===== config.mk =====
export PLATFORM = ihp-sg13g2
export DESIGN_NAME = prog_loader_flat
export DESIGN_NICKNAME = d
export VERILOG_FILES = /design/src/rtl/prog_loader_if.sv /design/src/rtl/prog_loader.sv /design/src/flat_wrapper.sv
export SDC_FILE = /design/constraint.sdc
export NUM_CORES = 1
export LEC_CHECK = 0
export ABC_AREA = 1
export BUFFER_PORTS_ARGS = -buffer_cell sg13g2_buf_2
export CORE_MARGIN = 22
export CORE_UTILIZATION = 58
export CTS_CLUSTER_SIZE = 5
export DETAILED_ROUTE_END_ITERATION = 6
export PLACE_DENSITY = 0.81
export SLEW_MARGIN = 20
export SYNTH_ARGS = -nofsm -noshare
export SYNTH_HDL_FRONTEND = slang
export SYNTH_SLANG_ARGS = --single-unit
export TNS_END_PERCENT = 20

===== constraint.sdc =====
create_clock -name clk -period 2.5 [get_ports clk]
set_clock_uncertainty 0.1 [all_clocks]
set_input_delay 0.125 -clock clk [delete_from_list [all_inputs] [get_ports clk]]
set_output_delay 0.125 -clock clk [all_outputs]
set_load 0.05 [all_outputs]

===== src/rtl/prog_loader_if.sv =====
// Byte-stream input and instruction-RAM write port of the program loader.
// master: byte source / RAM side; slave: the loader itself.
interface prog_loader_if #(
  parameter int unsigned ADDR_W = 4,
  parameter int unsigned DATA_W = 8
) ();

  logic              in_valid;
  logic [DATA_W-1:0] in_data;
  logic              in_ready;
  logic              wr_en;
  logic [ADDR_W-1:0] wr_addr;
  logic [DATA_W-1:0] wr_data;

  modport master (
    output in_valid,
    output in_data,
    input  in_ready,
    input  wr_en,
    input  wr_addr,
    input  wr_data
  );

  modport slave (
    input  in_valid,
    input  in_data,
    output in_ready,
    output wr_en,
    output wr_addr,
    output wr_data
  );

endinterface


===== src/rtl/prog_loader.sv =====
// Program loader: takes a length-prefixed byte stream, writes it into the
// instruction RAM, pads the rest with FILL_WORD and holds the CPU in reset
// until the image is complete.
// Optional build macro LOADER_CHECKSUM_EN adds a trailing checksum byte
// (mod-256 sum of length and data bytes) that must match before release.
module prog_loader #(
  parameter int unsigned       DEPTH     = 16,
  parameter int unsigned       ADDR_W    = 4,
  parameter int unsigned       DATA_W    = 8,
  parameter logic [DATA_W-1:0] FILL_WORD = 8'hF0
) (
  input  logic           clk,
  input  logic           reset,
  input  logic           start_i,
  prog_loader_if.slave   bus,
  output logic           cpu_reset_o,
  output logic           busy_o,
  output logic           done_o,
  output logic           error_o
);

  localparam logic [2:0] StIdle = 3'd0;
  localparam logic [2:0] StLen  = 3'd1;
  localparam logic [2:0] StData = 3'd2;
  localparam logic [2:0] StFill = 3'd3;
  localparam logic [2:0] StRun  = 3'd4;
  localparam logic [2:0] StErr  = 3'd5;
  localparam logic [2:0] StCsum = 3'd6;

  localparam logic [DATA_W-1:0] DepthD = DATA_W'(DEPTH);
  localparam logic [ADDR_W:0]   DepthC = (ADDR_W + 1)'(DEPTH);

`ifdef LOADER_CHECKSUM_EN
  localparam logic [2:0] StAfterLoad = StCsum;
`else
  localparam logic [2:0] StAfterLoad = StRun;
`endif

  logic [2:0]        state_q, state_d;
  // One bit wider than an address so it can sit at DEPTH once every
  // address has been written; only the low bits ever reach wr_addr.
  logic [ADDR_W:0]   cnt_q, cnt_d;
  logic [ADDR_W:0]   len_q, len_d;
  logic              in_ready_q, in_ready_d;
  logic              wr_en_q, wr_en_d;
  logic [ADDR_W-1:0] wr_addr_q, wr_addr_d;
  logic [DATA_W-1:0] wr_data_q, wr_data_d;
  logic              cpu_reset_q, cpu_reset_d;
  logic              busy_q, busy_d;
  logic              done_q, done_d;
  logic              error_q, error_d;
  logic              accept;
`ifdef LOADER_CHECKSUM_EN
  logic [DATA_W-1:0] sum_q, sum_d;
`endif

  assign accept = bus.in_valid & in_ready_q;

  // Next-state, counter and write-port decisions.
  always_comb begin
    state_d   = state_q;
    cnt_d     = cnt_q;
    len_d     = len_q;
    wr_en_d   = 1'b0;
    wr_addr_d = wr_addr_q;
    wr_data_d = wr_data_q;
`ifdef LOADER_CHECKSUM_EN
    sum_d     = sum_q;
`endif
    case (state_q)
      StIdle, StRun, StErr: begin
        if (start_i) begin
          state_d = StLen;
          cnt_d   = '0;
`ifdef LOADER_CHECKSUM_EN
          sum_d   = '0;
`endif
        end
      end
      StLen: begin
        if (accept) begin
          if (bus.in_data == '0 || bus.in_data > DepthD) begin
            state_d = StErr;
          end else begin
            len_d   = bus.in_data[ADDR_W:0];
            state_d = StData;
`ifdef LOADER_CHECKSUM_EN
            sum_d   = sum_q + bus.in_data;
`endif
          end
        end
      end
      StData: begin
        if (accept) begin
          wr_en_d   = 1'b1;
          wr_addr_d = cnt_q[ADDR_W-1:0];
          wr_data_d = bus.in_data;
          cnt_d     = cnt_q + 1'b1;
`ifdef LOADER_CHECKSUM_EN
          sum_d     = sum_q + bus.in_data;
`endif
          if ((cnt_q + 1'b1) == len_q) state_d = StFill;
        end
      end
      StFill: begin
        // A full-length load arrives here with cnt already at DEPTH and just
        // spends one cycle, so the last write lands before the CPU is freed.
        if (cnt_q == DepthC) begin
          state_d = StAfterLoad;
        end else begin
          wr_en_d   = 1'b1;
          wr_addr_d = cnt_q[ADDR_W-1:0];
          wr_data_d = FILL_WORD;
          cnt_d     = cnt_q + 1'b1;
        end
      end
`ifdef LOADER_CHECKSUM_EN
      StCsum: begin
        if (accept) state_d = (bus.in_data == sum_q) ? StRun : StErr;
      end
`endif
      default: state_d = StIdle;
    endcase
  end

  // Status outputs are decoded from the next state so they register in step.
  always_comb begin
    in_ready_d  = (state_d == StLen) || (state_d == StData) || (state_d == StCsum);
    busy_d      = (state_d == StLen) || (state_d == StData) || (state_d == StFill) ||
                  (state_d == StCsum);
    done_d      = (state_d == StRun);
    error_d     = (state_d == StErr);
    cpu_reset_d = (state_d != StRun);
  end

  // State and registered outputs.
  always_ff @(posedge clk or posedge reset) begin
    if (reset) begin
      state_q     <= StIdle;
      cnt_q       <= '0;
      len_q       <= '0;
      in_ready_q  <= 1'b0;
      wr_en_q     <= 1'b0;
      wr_addr_q   <= '0;
      wr_data_q   <= '0;
      cpu_reset_q <= 1'b1;
      busy_q      <= 1'b0;
      done_q      <= 1'b0;
      error_q     <= 1'b0;
`ifdef LOADER_CHECKSUM_EN
      sum_q       <= '0;
`endif
    end else begin
      state_q     <= state_d;
      cnt_q       <= cnt_d;
      len_q       <= len_d;
      in_ready_q  <= in_ready_d;
      wr_en_q     <= wr_en_d;
      wr_addr_q   <= wr_addr_d;
      wr_data_q   <= wr_data_d;
      cpu_reset_q <= cpu_reset_d;
      busy_q      <= busy_d;
      done_q      <= done_d;
      error_q     <= error_d;
`ifdef LOADER_CHECKSUM_EN
      sum_q       <= sum_d;
`endif
    end
  end

  assign bus.in_ready = in_ready_q;
  assign bus.wr_en    = wr_en_q;
  assign bus.wr_addr  = wr_addr_q;
  assign bus.wr_data  = wr_data_q;
  assign cpu_reset_o  = cpu_reset_q;
  assign busy_o       = busy_q;
  assign done_o       = done_q;
  assign error_o      = error_q;

endmodule

===== src/flat_wrapper.sv =====
// flat-port wrapper written by rule: the top's interface ports become plain ports
module prog_loader_flat 
#(
  parameter int unsigned       DEPTH     = 16,
  parameter int unsigned       ADDR_W    = 4,
  parameter int unsigned       DATA_W    = 8,
  parameter logic [DATA_W-1:0] FILL_WORD = 8'hF0
)
  (clk, reset, start_i, cpu_reset_o, busy_o, done_o, error_o, bus_in_valid, bus_in_data, bus_in_ready, bus_wr_en, bus_wr_addr, bus_wr_data);
  prog_loader_if #(.ADDR_W(ADDR_W), .DATA_W(DATA_W)) bus_i ();
  input  logic clk;
  input  logic reset;
  input  logic start_i;
  output logic cpu_reset_o;
  output logic busy_o;
  output logic done_o;
  output logic error_o;
  input wire logic [$bits(bus_i.in_valid)-1:0] bus_in_valid;
  input wire logic [$bits(bus_i.in_data)-1:0] bus_in_data;
  output wire logic [$bits(bus_i.in_ready)-1:0] bus_in_ready;
  output wire logic [$bits(bus_i.wr_en)-1:0] bus_wr_en;
  output wire logic [$bits(bus_i.wr_addr)-1:0] bus_wr_addr;
  output wire logic [$bits(bus_i.wr_data)-1:0] bus_wr_data;
  assign bus_i.in_valid = bus_in_valid;
  assign bus_i.in_data = bus_in_data;
  assign bus_in_ready = bus_i.in_ready;
  assign bus_wr_en = bus_i.wr_en;
  assign bus_wr_addr = bus_i.wr_addr;
  assign bus_wr_data = bus_i.wr_data;
  prog_loader #(.DEPTH(DEPTH), .ADDR_W(ADDR_W), .DATA_W(DATA_W), .FILL_WORD(FILL_WORD)) u_core (.clk(clk), .reset(reset), .start_i(start_i), .bus(bus_i), .cpu_reset_o(cpu_reset_o), .busy_o(busy_o), .done_o(done_o), .error_o(error_o));
endmodule

==> qor.csv <==
stage,metric,value,unit
status,status,"complete, no violations",
sta,timing.hold.ws,0.0176,ns
power,worst_ir_drop_vdd,5.46,mV
routing,drt_pass1_iterations,4,
sta,tightestPinTransition,0.223,ns
routing,metal4WireLength,226,um
routing,detail_route.vias_per_cell,5.88,
routing,drt-wirelength-per-cell,22.9,um
clock_network,path_clk_slew,0.05,ns
grt,grt_max_degree,9,
power,power.leakage,0.0905,uW
grt,grt_first_pass_wirelength,8320,um
clock_network,clock-sinks,31,
worst_setup_path,critical_path.max_fanout,3,
floorplan,num_rows,17,
worst_setup_path,critPathRequiredTime,2.51,ns
sta,max-slew-margin-rel,91.1,%
sta,maxSlewViolCount,0,
clock_network,insertion_delay_to_the_later_sink_of_the_worst_skew_pair,0.23,ns
routing,detailedRoute.firstIterationViolations,93,
sta,fin_tns_setup,0,ns
place,place_congestion,0.550,
sta,final_min_period_over_clock_period,54.8,%
grt,track_usage,6.15,%
routing,wirelength_metal2,2610,um
clock_network,cts_root_buffer,sg13g2_buf_2,
hold_path,worstHoldPathType,in -> reg,
sta,hold_violations,0,
hold_path,timing.hold.worst.start,bus_in_data[4],
cells_and_area,fin_cells,220,
grt,number_of_global_route_vias_before_repair,1334,
place,dp.final_hpwl,4040,um
floorplan,tap_cells,0,
grt,grt_antenna_before_repair,0,
synthesis,synth.ff_latch_count,31,
routing,wirelength,5050,um
clock_network,tritoncts.num_buffers,9,
cells_and_area,syn2layout_area_growth,16.2,%
sta,fanout_violations,0,
grt,global_route.overflow_total,0,
worst_setup_path,crit_start,bus_in_data[1],
job,max_capacitance_violation_count,0,
sta,max_freq,730,MHz
power,power-per-cell-area,564,mW/mm2
cells_and_area,antenna_diode_count,0,
routing,drtAntennaViolNets,0,
clock_network,max-clock-path-buffers,2,
worst_setup_path,crit_path_dat,1.38,ns
floorplan,placeableCoreArea,0.00438,mm2
floorplan,io_pins,30,
sta,min_period,1.37,ns
clock_network,tritoncts,done,
place,post-place-ws,1.19,ns
sta,rsz0062_at_grt,no,
floorplan,die_height,113,um
cells_and_area,filler_cell_count,215,
synthesis,netlist-cell-type-count,22,
floorplan,starting_density_of_the_core,62.2,%
floorplan,design.die.area,0.0127,mm2
routing,metal3WireLength,2200,um
place,port_buffers,29,
synthesis,mappedNetlistArea,0.00273,mm2
cells_and_area,drive_above_1_share,29.5,%
worst_setup_path,startpoint_to_endpoint_class_of_the_critical_path,in -> reg,
sta,final_critical_path_setup_slack,1.13,ns
sta,endpoints_failing_setup,0,
synthesis,post_synth_inst_count,172,
routing,dr_total_vias,1293,
floorplan,die_w,113,um
synthesis,avgSynthCellArea,15.8,um2
routing,drt_drc_violations_left,0,
synthesis,synth_warnings,1,
cells_and_area,nets,233,
place,placed_cells,205,
worst_setup_path,timing.rr.start,u_core.cnt_q[0],
worst_setup_path,critPathLaunchType,primary input,
clock_network,htree_num_levels,3,
synthesis,synth.yosys.seq_area_share,55.7,%
synthesis,syn-num-nets,184,
worst_setup_path,critPathCaptureType,flip-flop,
-- Yosys cell counts --
cell type        count  area, um2
sg13g2_buf_2         2       18.1
sg13g2_inv_1        23        125
sg13g2_dfrbpq_1     31       1520
sg13g2_nor2_1        8       58.1
sg13g2_nor2_2        3       32.7
sg13g2_and2_2        1       10.9
sg13g2_inv_2         8       58.1
sg13g2_a22oi_1       4       43.4
sg13g2_nor2b_1       2       18.1
sg13g2_nand2_1      25        181
sg13g2_nor3_1        3       27.2
sg13g2_nand2_2      11        120
sg13g2_nand4_1       4       43.5
sg13g2_nand2b_1      6       54.4
sg13g2_xor2_1        1       14.5
sg13g2_nor3_2        2       32.7
sg13g2_nand3_1      12        109
sg13g2_buf_8         1       23.6
sg13g2_a21oi_1       8       72.6
sg13g2_nor2b_2       1       12.7
sg13g2_o21ai_1      15        136
sg13g2_nand2b_2      1       14.5
-- placed cells by master (no fill, tap or decap), drive strengths merged --
master / instances
nand4: 4
o21ai: 15
a21oi: 8
inv: 32
dlygate4sd3: 5
buf: 45
and2: 1
nand2b: 7
dfrbpq: 31
nand2: 36
nor2: 11
xor2: 1
nand3: 12
nor3: 5
nor2b: 3
a22oi: 4
-- final cells by class --
class | count | area [um2] | share of cell area [%]
Clock buffer | 9 | 81.6 | 2.58
Clock inverter | 1 | 5.44 | 0.172
Inverter | 31 | 183 | 5.79
Multi-Input combinational cell | 107 | 982 | 31.0
Sequential cell | 31 | 1520 | 48.0
Timing Repair Buffer | 41 | 396 | 12.5
-- where the power goes --
group | internal [uW] | switching [uW] | total [uW]
sequential | 933 | 72.7 | 1010
combinational | 191 | 416 | 607
clock | 71.4 | 102 | 174
total | 1200 | 591 | 1790
-- logic make-up (layout without fill, tap and decap cells) --
family,count (synthesis),count (layout),share of synthesized area [%]
compound gates,27,27,9.25
buf+inv,34,82,8.26
flops,31,31,55.7
xor+xnor,1,1,0.533
simple gates,79,79,26.2
-- critical path, stage by stage --
cell                  delay, ns
sg13g2_dlygate4sd3_1       0.36
sg13g2_buf_2               0.08
sg13g2_nor2_1              0.10
sg13g2_nand3_1             0.09
sg13g2_nand2_1             0.07
sg13g2_nand3_1             0.14
sg13g2_a21oi_1             0.18
sg13g2_nand4_1             0.17
sg13g2_nand3_1             0.06
-- stage by stage --
stage          area [um2]  util [%]  power (uW)
2_1_floorplan        2730         -        1440
3_3_place_gp         3000      68.4        1600
3_5_place_dp         3000      68.4        1620
4_1_cts              3170      72.3        1790
5_1_grt              3170      72.3        1880
6_report             3170      72.3        1790
-- metal layers --
layer / global-route usage [%] / up-vias / share of wire, %
Metal5: 0 / - / 0.14
Metal4: 0 / 2 / 4.5
Metal3: 9.05 / 44 / 44
Metal2: 16.5 / 575 / 52
Metal1: - / 672 / -
-- flip-flops by register name, indices dropped and copies added (netlist names) --
name	flops
u_core.done_o	1
u_core.len_q	5
u_core.state_q	3
u_core.busy_o	1
u_core.bus.in_ready	1
u_core.cnt_q	5
u_core.cpu_reset_o	1
u_core.bus.wr_addr	4
u_core.error_o	1
u_core.bus.wr_en	1
u_core.bus.wr_data	8
-- timing repair --
item | CTS | global route
hold buffers | 5 | 0
setup buffers | 0 | 0
endpoints found under the hold margin | 6 | 0
resized for setup | 0 | 0
-- path summary, 6_finish.rpt --
check | end | slack (ns) | depth (start not counted)
hold / removal | u_core.len_q[4] | 0.02 | 3
setup reg to reg | u_core.bus.wr_data[1] | 1.16 | 10
max in group asynchronous | u_core.state_q[0] | 1.65 | 4
setup / recovery | u_core.busy_o | 1.13 | 9
hold reg to reg | u_core.bus.wr_addr[0] | 0.19 | 2
min in group asynchronous | u_core.bus.wr_en | 0.17 | 2
Note: power is estimated with default switching activity, not from simulation.
